<file path="config.mk">
export PLATFORM = asap7
export DESIGN_NAME = axil_req_arbiter
export DESIGN_NICKNAME = d
export VERILOG_FILES = /design/src/rtl/axil_arb_pkg.sv /design/src/rtl/rr_arbiter.sv /design/src/rtl/axil_req_arbiter.sv
export SDC_FILE = /design/constraint.sdc
export NUM_CORES = 1
export LEC_CHECK = 0
export ABC_AREA = 1
export BUFFER_PORTS_ARGS = -buffer_cell BUFx2_ASAP7_75t_R
export CORE_ASPECT_RATIO = 0.7
export CORE_MARGIN = 1
export CORE_UTILIZATION = 40
export CORNER = TC
export DETAILED_ROUTE_END_ITERATION = 6
export GPL_TIMING_DRIVEN = 0
export HOLD_SLACK_MARGIN = 15.0
export PLACE_DENSITY = 0.73
export SETUP_SLACK_MARGIN = 50.0
export SYNTH_ARGS = -nofsm -noshare
export SYNTH_HDL_FRONTEND = slang
export SYNTH_SLANG_ARGS = --single-unit
</file>
<file path="constraint.sdc">
# times in ps, capacitances in fF
create_clock -name ACLK -period 609 [get_ports ACLK]
set_input_delay 121.8 -clock ACLK [delete_from_list [all_inputs] [get_ports ACLK]]
set_output_delay 121.8 -clock ACLK [all_outputs]
set_load 0.5 [all_outputs]
</file>
<file path="src/rtl/axil_arb_pkg.sv">
// Shared types and AXI constants for the AXI4-Lite request arbiter.
package axil_arb_pkg;

    typedef enum logic [2:0] {
        ST_IDLE,
        ST_WR,
        ST_WRESP,
        ST_RD,
        ST_RDATA,
        ST_RESP
    } arb_state_t;

    localparam logic [1:0] RESP_OKAY        = 2'b00;
    localparam logic [1:0] RESP_SLVERR      = 2'b10;
    localparam logic [2:0] AXI_PROT_DEFAULT = 3'b000;

endpackage

</file>
<file path="src/rtl/rr_arbiter.sv">
// Combinational round-robin pick: first requester after last_grant, wrapping.
module rr_arbiter #(
    parameter int unsigned NUM_REQ = 4,
    parameter int unsigned IDX_W   = 2
) (
    input  logic [NUM_REQ-1:0] req,
    input  logic [IDX_W-1:0]   last_grant,
    output logic [NUM_REQ-1:0] grant_c,
    output logic [IDX_W-1:0]   grant_idx_c,
    output logic               any_c
);

    // First pass covers indices above last_grant, second pass wraps to the rest.
    always_comb begin
        grant_c     = '0;
        grant_idx_c = '0;
        any_c       = 1'b0;
        for (int unsigned j = 0; j < NUM_REQ; j++) begin
            if (!any_c && req[j] && (IDX_W'(j) > last_grant)) begin
                any_c       = 1'b1;
                grant_c[j]  = 1'b1;
                grant_idx_c = IDX_W'(j);
            end
        end
        for (int unsigned j = 0; j < NUM_REQ; j++) begin
            if (!any_c && req[j] && (IDX_W'(j) <= last_grant)) begin
                any_c       = 1'b1;
                grant_c[j]  = 1'b1;
                grant_idx_c = IDX_W'(j);
            end
        end
    end

endmodule

</file>
<file path="src/rtl/axil_req_arbiter.sv">
// Round-robin sharing of one AXI4-Lite master port among NUM_REQ single-beat requesters.
// Optional per-phase timeout enabled by defining AXIL_ARB_TIMEOUT_EN.
module axil_req_arbiter
    import axil_arb_pkg::*;
#(
    parameter int unsigned NUM_REQ     = 4,
    parameter int unsigned ADDR_W      = 32,
    parameter int unsigned DATA_W      = 32,
    parameter int unsigned TIMEOUT_CYC = 1024
) (
    input  logic                          ACLK,
    input  logic                          ARESET,
    input  logic [NUM_REQ-1:0]            req_valid,
    input  logic [NUM_REQ-1:0]            req_we,
    input  logic [NUM_REQ*ADDR_W-1:0]     req_addr,
    input  logic [NUM_REQ*DATA_W-1:0]     req_wdata,
    input  logic [NUM_REQ*DATA_W/8-1:0]   req_wstrb,
    output logic [NUM_REQ-1:0]            req_ready,
    output logic [NUM_REQ-1:0]            rsp_valid,
    output logic [DATA_W-1:0]             rsp_rdata,
    output logic [1:0]                    rsp_resp,
    output logic                          busy,
    output logic [$clog2(NUM_REQ)-1:0]    grant_id,
    output logic                          timeout_err,
    output logic [ADDR_W-1:0]             m_axi_awaddr,
    output logic [2:0]                    m_axi_awprot,
    output logic                          m_axi_awvalid,
    input  logic                          m_axi_awready,
    output logic [DATA_W-1:0]             m_axi_wdata,
    output logic [DATA_W/8-1:0]           m_axi_wstrb,
    output logic                          m_axi_wvalid,
    input  logic                          m_axi_wready,
    input  logic [1:0]                    m_axi_bresp,
    input  logic                          m_axi_bvalid,
    output logic                          m_axi_bready,
    output logic [ADDR_W-1:0]             m_axi_araddr,
    output logic [2:0]                    m_axi_arprot,
    output logic                          m_axi_arvalid,
    input  logic                          m_axi_arready,
    input  logic [DATA_W-1:0]             m_axi_rdata,
    input  logic [1:0]                    m_axi_rresp,
    input  logic                          m_axi_rvalid,
    output logic                          m_axi_rready
);

    localparam int unsigned IDX_W  = $clog2(NUM_REQ);
    localparam int unsigned STRB_W = DATA_W / 8;
    localparam int unsigned CNT_W  = (TIMEOUT_CYC > 1) ? $clog2(TIMEOUT_CYC) : 1;

    arb_state_t          state;
    logic [IDX_W-1:0]    last_grant;
    logic [NUM_REQ-1:0]  grant_oh;
    logic [ADDR_W-1:0]   addr_q;
    logic [DATA_W-1:0]   wdata_q;
    logic [STRB_W-1:0]   wstrb_q;

    logic [NUM_REQ-1:0]  arb_grant_c;
    logic [IDX_W-1:0]    arb_idx_c;
    logic                arb_any_c;
    logic                sel_we_c;
    logic [ADDR_W-1:0]   sel_addr_c;
    logic [DATA_W-1:0]   sel_wdata_c;
    logic [STRB_W-1:0]   sel_wstrb_c;
    logic                in_phase_c;
    logic                phase_adv_c;
    logic                timeout_hit_c;
    logic                timeout_en;
    logic [CNT_W-1:0]    phase_cnt;

    rr_arbiter #(
        .NUM_REQ (NUM_REQ),
        .IDX_W   (IDX_W)
    ) u_rr (
        .req         (req_valid),
        .last_grant  (last_grant),
        .grant_c     (arb_grant_c),
        .grant_idx_c (arb_idx_c),
        .any_c       (arb_any_c)
    );

    // Mux the winning requester's fields.
    always_comb begin
        sel_we_c    = 1'b0;
        sel_addr_c  = '0;
        sel_wdata_c = '0;
        sel_wstrb_c = '0;
        for (int unsigned j = 0; j < NUM_REQ; j++) begin
            if (arb_grant_c[j]) begin
                sel_we_c    = req_we[j];
                sel_addr_c  = req_addr[j*ADDR_W +: ADDR_W];
                sel_wdata_c = req_wdata[j*DATA_W +: DATA_W];
                sel_wstrb_c = req_wstrb[j*STRB_W +: STRB_W];
            end
        end
    end

    // Phase completion: the handshake that moves the FSM out of a bus-waiting state.
    always_comb begin
        in_phase_c  = 1'b0;
        phase_adv_c = 1'b0;
        case (state)
            ST_WR: begin
                in_phase_c  = 1'b1;
                phase_adv_c = (!m_axi_awvalid || m_axi_awready) && (!m_axi_wvalid || m_axi_wready);
            end
            ST_WRESP: begin
                in_phase_c  = 1'b1;
                phase_adv_c = m_axi_bvalid;
            end
            ST_RD: begin
                in_phase_c  = 1'b1;
                phase_adv_c = m_axi_arready;
            end
            ST_RDATA: begin
                in_phase_c  = 1'b1;
                phase_adv_c = m_axi_rvalid;
            end
            default: begin
                in_phase_c  = 1'b0;
                phase_adv_c = 1'b0;
            end
        endcase
    end

`ifdef AXIL_ARB_TIMEOUT_EN
    assign timeout_en = 1'b1;

    always_ff @(posedge ACLK) begin
        if (ARESET || !in_phase_c || phase_adv_c) begin
            phase_cnt <= '0;
        end else begin
            phase_cnt <= phase_cnt + 1'b1;
        end
    end
`else
    assign timeout_en = 1'b0;
    assign phase_cnt  = '0;
`endif

    // A completing handshake always wins over a same-cycle timeout.
    assign timeout_hit_c = timeout_en && in_phase_c && !phase_adv_c &&
                           (phase_cnt == CNT_W'(TIMEOUT_CYC - 1));

    assign m_axi_awaddr = addr_q;
    assign m_axi_araddr = addr_q;
    assign m_axi_wdata  = wdata_q;
    assign m_axi_wstrb  = wstrb_q;
    assign m_axi_awprot = AXI_PROT_DEFAULT;
    assign m_axi_arprot = AXI_PROT_DEFAULT;

    always_ff @(posedge ACLK) begin
        if (ARESET) begin
            state         <= ST_IDLE;
            last_grant    <= IDX_W'(NUM_REQ - 1);
            grant_oh      <= '0;
            addr_q        <= '0;
            wdata_q       <= '0;
            wstrb_q       <= '0;
            req_ready     <= '0;
            rsp_valid     <= '0;
            rsp_rdata     <= '0;
            rsp_resp      <= RESP_OKAY;
            busy          <= 1'b0;
            grant_id      <= '0;
            timeout_err   <= 1'b0;
            m_axi_awvalid <= 1'b0;
            m_axi_wvalid  <= 1'b0;
            m_axi_bready  <= 1'b0;
            m_axi_arvalid <= 1'b0;
            m_axi_rready  <= 1'b0;
        end else begin
            req_ready <= '0;
            rsp_valid <= '0;
            case (state)
                ST_IDLE: begin
                    if (arb_any_c) begin
                        req_ready <= arb_grant_c;
                        grant_oh  <= arb_grant_c;
                        grant_id  <= arb_idx_c;
                        addr_q    <= sel_addr_c;
                        wdata_q   <= sel_wdata_c;
                        wstrb_q   <= sel_wstrb_c;
                        busy      <= 1'b1;
                        if (sel_we_c) begin
                            m_axi_awvalid <= 1'b1;
                            m_axi_wvalid  <= 1'b1;
                            state         <= ST_WR;
                        end else begin
                            m_axi_arvalid <= 1'b1;
                            state         <= ST_RD;
                        end
                    end
                end
                ST_WR: begin
                    if (phase_adv_c) begin
                        m_axi_awvalid <= 1'b0;
                        m_axi_wvalid  <= 1'b0;
                        m_axi_bready  <= 1'b1;
                        state         <= ST_WRESP;
                    end else begin
                        if (m_axi_awready) m_axi_awvalid <= 1'b0;
                        if (m_axi_wready)  m_axi_wvalid  <= 1'b0;
                    end
                end
                ST_WRESP: begin
                    if (m_axi_bvalid) begin
                        m_axi_bready <= 1'b0;
                        rsp_resp     <= m_axi_bresp;
                        rsp_rdata    <= '0;
                        rsp_valid    <= grant_oh;
                        state        <= ST_RESP;
                    end
                end
                ST_RD: begin
                    if (m_axi_arready) begin
                        m_axi_arvalid <= 1'b0;
                        m_axi_rready  <= 1'b1;
                        state         <= ST_RDATA;
                    end
                end
                ST_RDATA: begin
                    if (m_axi_rvalid) begin
                        m_axi_rready <= 1'b0;
                        rsp_rdata    <= m_axi_rdata;
                        rsp_resp     <= m_axi_rresp;
                        rsp_valid    <= grant_oh;
                        state        <= ST_RESP;
                    end
                end
                ST_RESP: begin
                    last_grant <= grant_id;
                    busy       <= 1'b0;
                    state      <= ST_IDLE;
                end
                default: begin
                    busy  <= 1'b0;
                    state <= ST_IDLE;
                end
            endcase
            // Timeout abandons the bus phase and reports SLVERR to the requester.
            if (timeout_hit_c) begin
                m_axi_awvalid <= 1'b0;
                m_axi_wvalid  <= 1'b0;
                m_axi_bready  <= 1'b0;
                m_axi_arvalid <= 1'b0;
                m_axi_rready  <= 1'b0;
                rsp_resp      <= RESP_SLVERR;
                rsp_rdata     <= '0;
                rsp_valid     <= grant_oh;
                timeout_err   <= 1'b1;
                state         <= ST_RESP;
            end
        end
    end

endmodule

</file>
Yosys cells after proc, flatten, opt, wreduce, memory -nomap -nowiden
Index checks and enable logic that the tools add are counted.
{"block": "totals", "ramBits": 0, "rom_bits": 0, "n_memories": 0, "output_inout_bits": 157, "wordCells": 153, "in_bits": 323, "ff_bits": 127, "latch_bits": 0}
{"block": "classes", "shifts": 0, "bitwise": 3, "n_mul": 0, "div_mod_pow": 0, "order_cmp": 6, "reduce_logical": 40, "n_mux": 73, "addsub": 0, "eq_ne": 14}
{"cell": "2-to-1 mux 32 bit", "n": 10}
{"cell": "case mux 32 bit (2 select lines)", "n": 1}
{"cell": "2-to-1 mux 1 bit", "n": 32}
{"cell": "2-to-1 mux 4 bit", "n": 6}
{"cell": "2-to-1 mux 2 bit", "n": 9}
{"cell": "2-to-1 mux 3 bit", "n": 5}
{"cell": "case mux 3 bit (5 select lines)", "n": 1}
{"cell": "inequality test 2 bit, second input constant", "n": 7}
{"cell": "logical AND 1 bit", "n": 13}
{"cell": "case mux 1 bit (2 select lines)", "n": 6}
{"cell": "AND reduction 4 bit", "n": 3}
{"cell": "nonzero test 2 bit", "n": 5}
{"cell": "AND reduction 3 bit", "n": 3}
{"cell": "zero test 1 bit", "n": 8}
{"cell": "case mux 4 bit (2 select lines)", "n": 1}
{"cell": "== test 3 x 2 -> 1 bit, second input constant", "n": 2}
{"cell": "== test 3 bit, second input constant", "n": 2}
{"cell": "inequality test 3 bit, second input constant", "n": 2}
{"cell": "AND reduction 5 bit", "n": 1}
{"cell": "greater-than comparator 2 bit, first input constant", "n": 2}
{"cell": "<= comparator 2 bit, first input constant", "n": 2}
{"cell": "case mux 1 bit (4 select lines)", "n": 1}
{"cell": "case mux 2 bit (2 select lines)", "n": 1}
{"cell": "AND reduction 2 bit", "n": 2}
{"cell": "8 further kinds", "n": 11}

Logic depth before layout (Yosys ltp)
Gate-level depths: netlist (run 1).
{"block": "logic_depth", "depth_word": 30, "ltp_mapped": 12}

By module
Synthesis (run 1) repeated with hierarchy kept, for this count alone.
{"block": "hier_totals", "cells_unflattened": 1143, "hier_area_um2": 131.278}
{"mod": "axil_req_arbiter", "instances": 1, "cells_per_inst": 1114, "area_per_inst_um2": 127.721}
{"mod": "rr_arbiter", "instances": 1, "cells_per_inst": 29, "area_per_inst_um2": 3.558}

Worst setup path after synthesis (run 1)
Ideal clock, no wire load.
{"block": "synth_timing", "kind": "input to register", "start": "input port req_valid[3]", "end": "register addr_q[0], in the netlist m_axi_araddr[0]", "arrival_time_ps": 328.6, "stages": 11, "setup_time_ps": 20.6, "n_path_buf": 2, "required_time_ps": 588.4, "setup_slack_ps": 259.8, "path_cell_list": "OAI21x1 -> INVx1 -> NOR2x2 -> NAND3x2 -> NOR2x2 -> NAND2x2 -> NAND2x2 -> BUFx12f -> BUFx12f -> AO21x1 -> AOI21x1"}
{"block": "synth_via", "elab_chain_cells": 19}
{"element": "start, declared", "line": "axil_req_arbiter.sv:13", "source": "input logic [NUM_REQ-1:0] req_valid,"}
{"element": "logical AND 1 bit (2 in a row)", "line": "rr_arbiter.sv:19", "source": "if (!any_c && req[j] && (IDX_W'(j) > last_grant)) begin"}
{"element": "2-to-1 mux 1 bit", "line": "rr_arbiter.sv:19"}
{"element": "zero test 1 bit", "line": "rr_arbiter.sv:26", "source": "if (!any_c && req[j] && (IDX_W'(j) <= last_grant)) begin"}
{"element": "logical AND 1 bit", "line": "rr_arbiter.sv:26"}
{"element": "2-to-1 mux 1 bit", "line": "rr_arbiter.sv:26"}
{"element": "zero test 1 bit", "line": "rr_arbiter.sv:26"}
{"element": "logical AND 1 bit (2 in a row)", "line": "rr_arbiter.sv:26"}
{"element": "2-to-1 mux 1 bit", "line": "rr_arbiter.sv:26"}
{"element": "zero test 1 bit", "line": "rr_arbiter.sv:26"}
{"element": "logical AND 1 bit (2 in a row)", "line": "rr_arbiter.sv:26"}
{"element": "2-to-1 mux 1 bit", "line": "rr_arbiter.sv:26"}
{"element": "zero test 1 bit", "line": "rr_arbiter.sv:26"}
{"element": "logical AND 1 bit (2 in a row)", "line": "rr_arbiter.sv:26"}
{"element": "2-to-1 mux 1 bit", "line": "rr_arbiter.sv:26"}
{"element": "2-to-1 mux 32 bit / AND reduction 2 bit (equally long branches)"}
{"element": "end signal, assigned", "line": "axil_req_arbiter.sv:180", "source": "addr_q <= sel_addr_c;"}
{"element": "end, declared", "line": "axil_req_arbiter.sv:53", "source": "logic [ADDR_W-1:0] addr_q;"}
Parallel ways exist; a longest one is shown, timed or not.
A chain may end at the register's enable or synchronous reset.

Worst setup path after layout (run 1)
{"block": "layout_timing", "start": "register last_grant[0]", "end": "register addr_q[21], in the netlist m_axi_araddr[21]"}
{"block": "layout_via", "elab_chain_cells": 27}
{"element": "start, declared", "line": "axil_req_arbiter.sv:51", "source": "logic [IDX_W-1:0] last_grant;"}
{"element": "start signal, assigned", "line": "axil_req_arbiter.sv:154", "source": "last_grant <= IDX_W'(NUM_REQ - 1);"}
{"element": "start signal, assigned", "line": "axil_req_arbiter.sv:231", "source": "last_grant <= grant_id;"}
{"element": "greater-than comparator 1 x 2 -> 1 bit", "line": "rr_arbiter.sv:19"}
{"element": "logical AND 1 bit", "line": "rr_arbiter.sv:19"}
{"element": "2-to-1 mux 1 bit", "line": "rr_arbiter.sv:19"}
{"element": "zero test 1 bit", "line": "rr_arbiter.sv:19"}
{"element": "logical AND 1 bit (2 in a row)", "line": "rr_arbiter.sv:19"}
{"element": "2-to-1 mux 1 bit", "line": "rr_arbiter.sv:19"}
{"element": "zero test 1 bit", "line": "rr_arbiter.sv:19"}
{"element": "logical AND 1 bit (2 in a row)", "line": "rr_arbiter.sv:19"}
{"element": "[... 7 more ...]"}
{"element": "2-to-1 mux 1 bit", "line": "rr_arbiter.sv:26"}
{"element": "zero test 1 bit", "line": "rr_arbiter.sv:26"}
{"element": "logical AND 1 bit (2 in a row)", "line": "rr_arbiter.sv:26"}
{"element": "2-to-1 mux 1 bit", "line": "rr_arbiter.sv:26"}
{"element": "zero test 1 bit", "line": "rr_arbiter.sv:26"}
{"element": "logical AND 1 bit (2 in a row)", "line": "rr_arbiter.sv:26"}
{"element": "2-to-1 mux 1 bit", "line": "rr_arbiter.sv:26"}
{"element": "2-to-1 mux 32 bit / AND reduction 2 bit (equally long branches)"}
Parallel ways exist; a longest one is shown, timed or not.

==> results.tsv, run 1 <==
metric	value	unit
power.density_cell_area	11000	nW/um^2
num-nets-final	1722	
share_of_the_clock_period_used_by_the_worst_path	57.7	%
cp-start-kind	flop	
netSwitchingPower	622	uW
placeable_core_region	266	sq um
power_switching_share	36.9	%
max_cap_violations	0	
seqPwrFrac	30.0	%
starting_density_of_the_core	41.1	%
yosysSeqAreaShare	33.9	%
timing.critical_path.to_type	flop	
via_count_of_the_first_global_routing_pass	9861	
timing.critical_path.fanout_max	10	
floorplan.rows	50	
detail_route.vias_per_cell	6.86	
dp.final_hpwl	3.15	mm
syn_avg_cell_area	0.121	sq um
ys.warnings.count	1	
synthMostInstantiatedCell	AOI21x1	
synth.ff_latch_count	127	
post-synth-top-area-fraction	33.9	%
power.ir.vdd_worst	3.46	mV
final_period_minus_worst_setup_slack	352	ps
netlist_top_cells_area	DFFHQNx1, AOI21x1, AO21x1	
cts.clk_slew.worst_paths	16	ps
cts-htree-levels	4	
synth.cell_area	109	sq um
outcome	finished, final reports clean	
ys_top_cells_by_count	AOI21x1, INVx1, DFFHQNx1	
p_leak	0.132	uW
power.internal	1060	uW
post-cts-setup-buffer-count	0	
antenna_cells_inserted	0	
cts_tree	built	
tritoncts_sink_count	127	
io_buf_count	471	
postPlaceCellArea	147	sq um
gpl.final_weighted_congestion	0.602	
floorplan.die_area	345	sq um
largest_net_degree_at_the_start_of_global_routing	17	
globalRouteOverflowTotal	0	
drt_pass1_iterations	4	
criticalPathCategory	flop to flop	
antenna_left	0	
drive_gt1_share	49.2	%
share_clk_of_total_power	17.1	%
clockBufferDepth	2	
route.detailed.wl_per_inst	2.45	um
tritoncts_buffers	17	
via_count	10377	
hold_path_class	flop to flop	
cts_hold_buffers	0	
fin_worst_skew	4.96	ps
postRouteWirelength	3.71	mm
drtIter0Drc	194	
clkLatencyLatePin	84	ps
post_cts.resized_instances	0	
area_growth	40.6	%
vertical_die_dimension	15.8	um
num-fill-cells	1476	
grt_setup_unrepaired	false	
yosys.cell_types.count	29	
fin_tns_setup	0	ps
comb_power_share	53.0	%
timing.critical_path.required	678	ps
drc_violation_count_after_routing	0	
synthFlopType	DFFHQNx1	
finalHoldWorstSlack	56.0	ps
worstMarginPinSlew	82.7	ps
post_synth_inst_count	903	
grt_pass1_wl	5.47	mm
synth.largest_area_cell	DFFHQNx1	
io_pins	480	
finish.instance_area	154	sq um
finalMaxSlewViolations	0	
ctsRootBufferMaster	BUFx4	
async_flop_share	0	%
die_width	21.8	um
postLayoutCoreUtil	57.8	%
relative_slew_slack	74.1	%
worstPathArrival	421	ps
achievable-frequency	2840	MHz
global_route.usage.total	13.0	%
setup_viol	0	
final_hold_viol_count	0	
==> logic make-up (layout without fill, tap and decap cells) <==
| group | count (synthesis) | after routing | share of synthesized area, % |
|---|---|---|---|
| flip-flops | 127 | 127 | 33.9 |
| AND/OR/NAND/NOR | 56 | 56 | 5.53 |
| other | 1 | 7 | 0.0400 |
| buffers and inverters | 271 | 774 | 15.0 |
| AO/OA/AOI/OAI | 448 | 448 | 45.6 |
==> area by class of cell <==
cell class                 instances  area (sq um)  share of cell area, %
tap                              100          2.92                   1.90
timing repair buffer             471          34.3                   22.3
buffer                           107          9.19                   5.97
sequential                       127          37.0                   24.1
tie                                7         0.306                  0.199
inverter                         164          7.22                   4.69
clock inverter                    12          2.52                   1.64
clock buffer                      20          4.36                   2.83
multi-input combinational        504          55.9                   36.4
==> sequential cells by signal, indices dropped and copies added, names as in the netlist, 3 cells and up <==
| register | cells |
|---|---|
| state | 3 |
| m_axi_araddr | 32 |
| m_axi_wdata | 32 |
| rsp_valid | 4 |
| rsp_rdata | 32 |
| grant_oh | 4 |
| req_ready | 4 |
| m_axi_wstrb | 4 |
==> worst max-delay path, cell delays in order (launching register included) <==
cell and delay, ps:
DFFHQNx1 72, OAI21x1 28, INVx1 19, NOR2x2 23, NAND3x2 17, AOI21x1 44
BUFx3 43, BUFx2 47, AOI21x1 21, AOI21x1 15
==> layout by cell type, fill, tap and decap left out, types with 2 or more instances in the layout <==
cell	instances
OAI21x1	16
AO22x1	53
NOR2x1	5
OR4x1	3
OA21x2	30
AOI21x1	185
INVx1	161
BUFx24	2
CKINVDCx5p33	4
NAND3x1	5
NOR2x2	3
TIELOx1	7
BUFx3	8
INVx3	2
DFFHQNx1	127
AO21x1	113
BUFx12f	4
BUFx10	16
INVx5	3
OR3x1	2
NAND2x1	10
AOI22x1	17
OA211x2	33
NAND2x2	4
AND2x2	7
BUFx6f	7
BUFx2	559
INVx2	3
OR2x2	3
AND3x1	11
==> metal layers <==
layer / global-route usage, % / routed length, um / up-vias
M3: 20.8 / 1410 / 859
M2: 27.4 / 1310 / 5194
M1: - / - / 4010
M6: 0 / 0 / 0
M4: 8.63 / 607 / 312
M7: 0 / 0 / -
M5: 7.82 / 387 / 2
==> stage by stage <==
step                      instances  power (uW)  setup WS, ps
after floorplan                 909        1140           260
after global placement         1480        1400           187
after detailed placement       1480        1410           188
after CTS                      1512        1690           257
after global routing           1512        1750           240
final                          1512        1680           257
==> power groups by stage <==
stage | Combinational [uW] | Sequential [uW] | Clock, uW
floorplan | 630 | 507 | 0
global placement | 889 | 513 | 0
detailed placement | 894 | 514 | 0
CTS | 897 | 504 | 289
global route | 940 | 510 | 298
finish | 892 | 505 | 287
==> final timing paths <==
check | end | slack (ps) | startpoint | depth (start not counted)
setup / recovery | m_axi_araddr[21] | 257 | last_grant[0] | 9
hold / removal | rsp_valid[3] | 56 | grant_oh[3] | 2
setup reg to reg | m_axi_araddr[21] | 257 | last_grant[0] | 9
hold reg to reg | rsp_valid[3] | 56 | grant_oh[3] | 2
Power figures use the tool's default switching activity.
==> run 2, diff against run 1 <==
--- a/config.mk
+++ b/config.mk
@@ -5,7 +5,7 @@
 export SDC_FILE = /design/constraint.sdc
 export NUM_CORES = 1
 export LEC_CHECK = 0
-export ABC_AREA = 1
+export ABC_AREA = 0
 export BUFFER_PORTS_ARGS = -buffer_cell BUFx2_ASAP7_75t_R
 export CORE_ASPECT_RATIO = 0.7
 export CORE_MARGIN = 1
@@ -14,7 +14,7 @@
 export DETAILED_ROUTE_END_ITERATION = 6
 export GPL_TIMING_DRIVEN = 0
 export HOLD_SLACK_MARGIN = 15.0
-export PLACE_DENSITY = 0.73
+export PLACE_DENSITY = 0.74
 export SETUP_SLACK_MARGIN = 50.0
 export SYNTH_ARGS = -nofsm -noshare
 export SYNTH_HDL_FRONTEND = slang
==> constraint.sdc (replaced) <==
# times in ps, capacitances in fF
create_clock -name ACLK -period 344 [get_ports ACLK]
set_input_delay 68.8 -clock ACLK [delete_from_list [all_inputs] [get_ports ACLK]]
set_output_delay 68.8 -clock ACLK [all_outputs]
set_load 0.5 [all_outputs]
==> run 2 against run 1 <==
Effect of this change:
- synthesized cell count is 10% lower
- area after synthesis is 7.5% lower
- setup slack worse by 200 ps
- largest cell class unchanged
==> results.tsv, run 2 <==
metric	value	unit	change
floorplan.rows	48		-4.0%
floorplan.die_area	322	sq um	-6.7%
netlist_top_cells_area	DFFHQNx1, OA21x2, AO222x2		
final_period_minus_worst_setup_slack	288	ps	-63.7 ps
dp.final_hpwl	2.99	mm	-5.1%
r2r_slack	56	ps	-201 ps
route.detailed.wl_per_inst	2.52	um	+2.9%
yosys.cell_types.count	30		+3.4%
comb_power_share	51.8	%	-1.2 points
antenna_left	0		unchanged
largest_net_degree_at_the_start_of_global_routing	17		unchanged
synth.largest_area_cell	DFFHQNx1		
drt_pass1_iterations	4		unchanged
post_synth_inst_count	811		-10%
finish.instance_area	149	sq um	-3.3%
grt_setup_unrepaired	true		
fin_worst_skew	4.72	ps	-0.233 ps
starting_density_of_the_core	41.2	%	+0.079 points
postPlaceCellArea	139	sq um	-5.6%
synth.cell_area	101	sq um	-7.5%
timing.critical_path.required	413	ps	-265 ps
final_common_cell	BUFx2		
vertical_die_dimension	15.3	um	-3.3%
postRouteWirelength	3.66	mm	-1.2%
ys.warnings.count	1		unchanged
die_width	21.0	um	-3.5%
timing.critical_path.to_type	flop		
min_to	rsp_rdata[7]		
ctsRootBufferMaster	BUFx4		
relative_slew_slack	79.9	%	+5.7 points
achievable-frequency	3470	MHz	+22%
clockBufferDepth	2		unchanged
fin_tns_setup	0	ps	unchanged
synthMostInstantiatedCell	OA21x2		
timing.critical_path.fanout_max	10		unchanged
power_switching_share	32.0	%	-4.9 points
netSwitchingPower	903	uW	+45%
final_hold_viol_count	0		unchanged
crit_path_start	state[2]		
drive_gt1_share	66.6	%	+17 points
num-nets-final	1666		-3.3%
drc_violation_count_after_routing	0		unchanged
syn_avg_cell_area	0.125	sq um	+3.0%
setup_viol	0		unchanged
antenna_cells_inserted	0		unchanged
gpl.final_weighted_congestion	0.609		+1.1%
power.ir.vdd_worst	5.78	mV	+67%
globalRouteOverflowTotal	0		unchanged
cts.clk_slew.worst_paths	16	ps	about the same
hold_path_class	input pin to flop		
num-fill-cells	1355		-8.2%
worstMarginPinSlew	64.4	ps	-18.3 ps
detail_route.vias_per_cell	7.06		+2.9%
synth.ff_latch_count	127		unchanged
power.internal	1920	uW	+80%
via_count_of_the_first_global_routing_pass	9511		-3.5%
clkLatencyLatePin	85	ps	about the same
outcome	finished, final reports clean		
share_of_the_clock_period_used_by_the_worst_path	83.7	%	+26 points
async_flop_share	0	%	unchanged
tritoncts_sink_count	127		unchanged
worstPathArrival	357	ps	-64 ps
seqPwrFrac	28.2	%	-1.8 points
cts-htree-levels	4		unchanged
placeable_core_region	246	sq um	-7.7%
max_cap_violations	0		unchanged
global_route.usage.total	13.3	%	+0.39 points
synthFlopType	DFFHQNx1		
post-synth-top-area-fraction	36.6	%	+2.7 points
yosysSeqAreaShare	36.6	%	+2.7 points
cp-start-kind	flop		
finalMaxSlewViolations	0		unchanged
io_buf_count	469		-0.42%
criticalPathCategory	flop to flop		
area_growth	46.9	%	
worstReg2RegStart	state[2]		
power.density_cell_area	19000	nW/um^2	+73%
ys_top_cells_by_count	OA21x2, INVx1, DFFHQNx1		
drtIter0Drc	163		-16%
most-common-layout-cells	BUFx2, OA21x2, INVx1		
reg2reg_path_depth	8		-1
min_from	m_axi_rdata[7]		
io_pins	480		unchanged
cts_tree	built		
timing.hold.worst_path_depth	4		+2
via_count	10251		-1.2%
tritoncts_buffers	17		unchanged
grt_pass1_wl	5.26	mm	-3.9%
p_leak	0.141	uW	+6.8%
regToRegEndpoint	rsp_rdata[14]		
share_clk_of_total_power	20.0	%	+2.9 points
==> run 2: layout make-up <==
cell class | count | area [sq um] | share of cell area, %
multi-input cells | 440 | 49.8 | 33.5
repair buffers | 507 | 37.1 | 24.9
flip-flops and latches | 127 | 37.0 | 24.9
plain buffers | 113 | 9.52 | 6.41
clock buffers | 25 | 5.80 | 3.90
inverters | 130 | 5.72 | 3.85
well taps | 96 | 2.80 | 1.88
clock inverters | 7 | 0.612 | 0.412
tie cells | 7 | 0.306 | 0.206
==> run 2: cells by family (layout without fill, tap and decap cells) <==
kind of cell	after synthesis	in the layout	share of synthesized area (%)
DFF	127	127	36.6
and+or+nand+nor	82	82	7.26
AOI/OAI and AO/OA	358	358	41.9
other	1	7	0.0432
buffers and inverters	243	782	14.2
==> run 2: per-stage QoR <==
| stage | hold WS, ps | util (%) | setup slack [ps] | cells | total power [uW] |
|---|---|---|---|---|---|
| floorplan | 58.0 | - | 49.7 | 817 | 1810 |
| global placement | 59.6 | 56.4 | 25.4 | 1382 | 2230 |
| detailed placement | 60.0 | 56.4 | 22.2 | 1382 | 2240 |
| CTS | 16.9 | 60.1 | 46.6 | 1449 | 2810 |
| global route | 15.4 | 60.5 | 47.8 | 1452 | 2920 |
| finish | 20.6 | 60.5 | 56.2 | 1452 | 2820 |
==> run 2: how the worst max path moves through the flow <==
stage                             endpoint  slack (ps)  cells after the start
after global placement     m_axi_wdata[21]          25                      8
after CTS                 m_axi_araddr[21]          47                      8
after floorplan                   state[0]          50                      7
after detailed placement   m_axi_wdata[31]          22                      8
after global routing       m_axi_wdata[15]          48                      7
final                        rsp_rdata[14]          56                      8
==> run 2: critical path, cell delays in order (launching register included) <==
cell	delay, ps
DFFHQNx1	64
BUFx6f	30
OR3x1	28
AO21x1	21
BUFx2	29
NAND2x2	29
BUFx4f	35
AOI22x1	18
NOR2x1	13
==> run 2: power groups by stage <==
stage               registers, uW  clock network, uW  logic (uW)
detailed placement            811                  0        1430
CTS                           795                568        1440
global route                  802                583        1530
floorplan                     806                  0        1010
finish                        795                564        1460
global placement              810                  0        1420
==> run 2: repair_timing <==
action                                 4_1_cts  5_1_grt
hold buffers                                33        1
pin swaps                                    0        4
setup buffers                                2        2
gates cloned                                 0        0
setup endpoints to repair                   74      106
endpoints found under the hold margin       33        1
resized for setup                            2       31
==> run 2: metal layers <==
metal	track usage, %	wire length [um]
M2	27.7	1230
M4	8.98	642
M3	22.2	1380
M6	0	0
M5	7.71	406
M7	0	0
==> run 3, diff against run 2 <==
==> constraint.sdc (replaced) <==
# times in ps, capacitances in fF
create_clock -name ACLK -period 280 [get_ports ACLK]
set_input_delay 56 -clock ACLK [delete_from_list [all_inputs] [get_ports ACLK]]
set_output_delay 56 -clock ACLK [all_outputs]
set_load 0.5 [all_outputs]
==> run 3 against run 2 <==
Effect of this change:
- critical path depth unchanged
- setup slack got worse by 50 ps
- first-iteration DRC count grew 9.8%
- global-route usage increased by 0.98 points
- wire length increased by 10%
- final area up 16%
- count of clock-buffer cells in the layout is 3 lower
- flip-flop and latch count unchanged
- largest cell class is now non-clock buffers
- total power increased by 39%
==> results.tsv, run 3 (synthesis results as in run 2) <==
metric	value	unit	change
tritoncts_buffers	17		unchanged
die_width	21.0	um	unchanged
route.detailed.wl_per_inst	2.43	um	-3.7%
cts-htree-levels	4		unchanged
antenna_cells_inserted	0		unchanged
detail_route.vias_per_cell	6.91		-2.1%
clockBufferDepth	2		unchanged
p_leak	0.180	uW	+28%
final_period_minus_worst_setup_slack	274	ps	-13.9 ps
via_count	11506		+12%
final_hold_viol_count	0		unchanged
gpl.final_weighted_congestion	0.633		+3.9%
globalRouteOverflowTotal	0		unchanged
share_of_the_clock_period_used_by_the_worst_path	97.8	%	+14 points
tritoncts_sink_count	127		unchanged
global_route.usage.total	14.3	%	+0.98 points
dp.final_hpwl	2.99	mm	about the same
worstPathArrival	344	ps	-12 ps
power.density_cell_area	22900	nW/um^2	+21%
placeable_core_region	246	sq um	unchanged
grt_setup_unrepaired	true		
via_count_of_the_first_global_routing_pass	10606		+12%
postRouteWirelength	4.04	mm	+10%
antenna_left	0		unchanged
floorplan.die_area	322	sq um	unchanged
cts_tree	built		
finish.instance_area	172	sq um	+16%
ctsRootBufferMaster	BUFx4		
achievable-frequency	3650	MHz	+5.1%
worstMarginPinSlew	67.0	ps	+2.53 ps
num-nets-final	1878		+13%
area_growth	69.8	%	
power.ir.vdd_worst	7.85	mV	+36%
outcome	finished, final reports clean		
timing.critical_path.required	350	ps	-62 ps
num-fill-cells	1240		-8.5%
postPlaceCellArea	141	sq um	+1.4%
relative_slew_slack	79.1	%	-0.79 points
hold_path_class	input pin to flop		
fin_worst_skew	5.14	ps	+0.417 ps
most-common-layout-cells	BUFx2, BUFx3, OA21x2		
floorplan.rows	48		unchanged
postLayoutCoreUtil	69.9	%	+9.4 points
finalMaxSlewViolations	0		unchanged
timing.critical_path.to_type	flop		
io_pins	480		unchanged
cts.clk_slew.worst_paths	16	ps	about the same
drt_pass1_iterations	4		unchanged
cp-start-kind	flop		
clkLatencyLatePin	84	ps	about the same
criticalPathCategory	flop to flop		
largest_net_degree_at_the_start_of_global_routing	17		unchanged
final_common_cell	BUFx2		
vertical_die_dimension	15.3	um	unchanged
setup_viol	0		unchanged
starting_density_of_the_core	41.2	%	unchanged
drc_violation_count_after_routing	0		unchanged
drive_gt1_share	74.3	%	+7.7 points
grt_pass1_wl	5.66	mm	+7.6%
io_buf_count	469		unchanged
drtIter0Drc	179		+9.8%
max_cap_violations	0		unchanged
timing.critical_path.fanout_max	8		-2
[run 3: stage by stage]
step	TNS [ps]	instances	hold WS [ps]	power, uW	worst slack, ps
final	0	1664	18.8	3930	6.06
after global routing	-11.9	1664	15.0	4050	-3.31
after CTS	0	1596	15.4	3760	6.01
after detailed placement	-73.9	1382	60.0	2820	-21.2
after global placement	-61.8	1382	59.6	2810	-20.6
after floorplan	-1.45	817	58.0	2300	-1.45
[run 3: worst paths after layout]
kind,startpoint,end,slack (ps),cells past startpoint
setup / recovery,last_grant[1],m_axi_arvalid,6,8
hold / removal,m_axi_wready,m_axi_wvalid,19,4
setup reg to reg,last_grant[1],m_axi_arvalid,6,8
hold reg to reg,grant_oh[0],rsp_valid[0],56,2
[run 3: area by class of cell]
cell class                 count  area [sq um]  area share (%)
sequential                   127          37.0            21.6
timing repair buffer         718          56.4            32.9
buffer                       113          12.1            7.05
inverter                     130          6.42            3.73
clock buffer                  22          4.77            2.78
tap                           96          2.80            1.63
multi-input combinational    441          50.4            29.4
clock inverter                10          1.46           0.849
tie                            7         0.306           0.178
[run 3: where the power goes]
group / switching [uW] / leakage, uW / internal (uW)
Clock: 256 / 0.00850 / 379
Sequential: 79.6 / 0.0285 / 913
Combinational: 917 / 0.143 / 1390
Total: 1250 / 0.180 / 2680
[run 3: what timing repair did]
action                     CTS  global route
resized for setup          153           113
pin swaps                   12            17
gates cloned                 7             0
setup endpoints to repair  190           263
hold buffers               132            24
hold endpoints to repair   104            24
setup buffers               43            44
[run 3: critical path, cell delays in order (launching register included)]
cell      delay [ps]
DFFHQNx1          54
BUFx6f            25
OAI21x1           12
OA211x2           37
BUFx6f            23
AO22x2            28
AOI221x1          28
AO32x1            31
AND2x2            20
[run 3: routing by layer]
| layer | vias up | share of wire [%] | routed length, um | GRT usage [%] |
|---|---|---|---|---|
| M7 | - | 0 | 0 | 0 |
| M6 | 0 | 0 | 0 | 0 |
| M5 | 0 | 8.1 | 329 | 6.17 |
| M4 | 298 | 17 | 680 | 7.90 |
| M3 | 1088 | 42 | 1700 | 26.1 |
| M2 | 5796 | 33 | 1340 | 30.5 |
| M1 | 4324 | - | - | - |
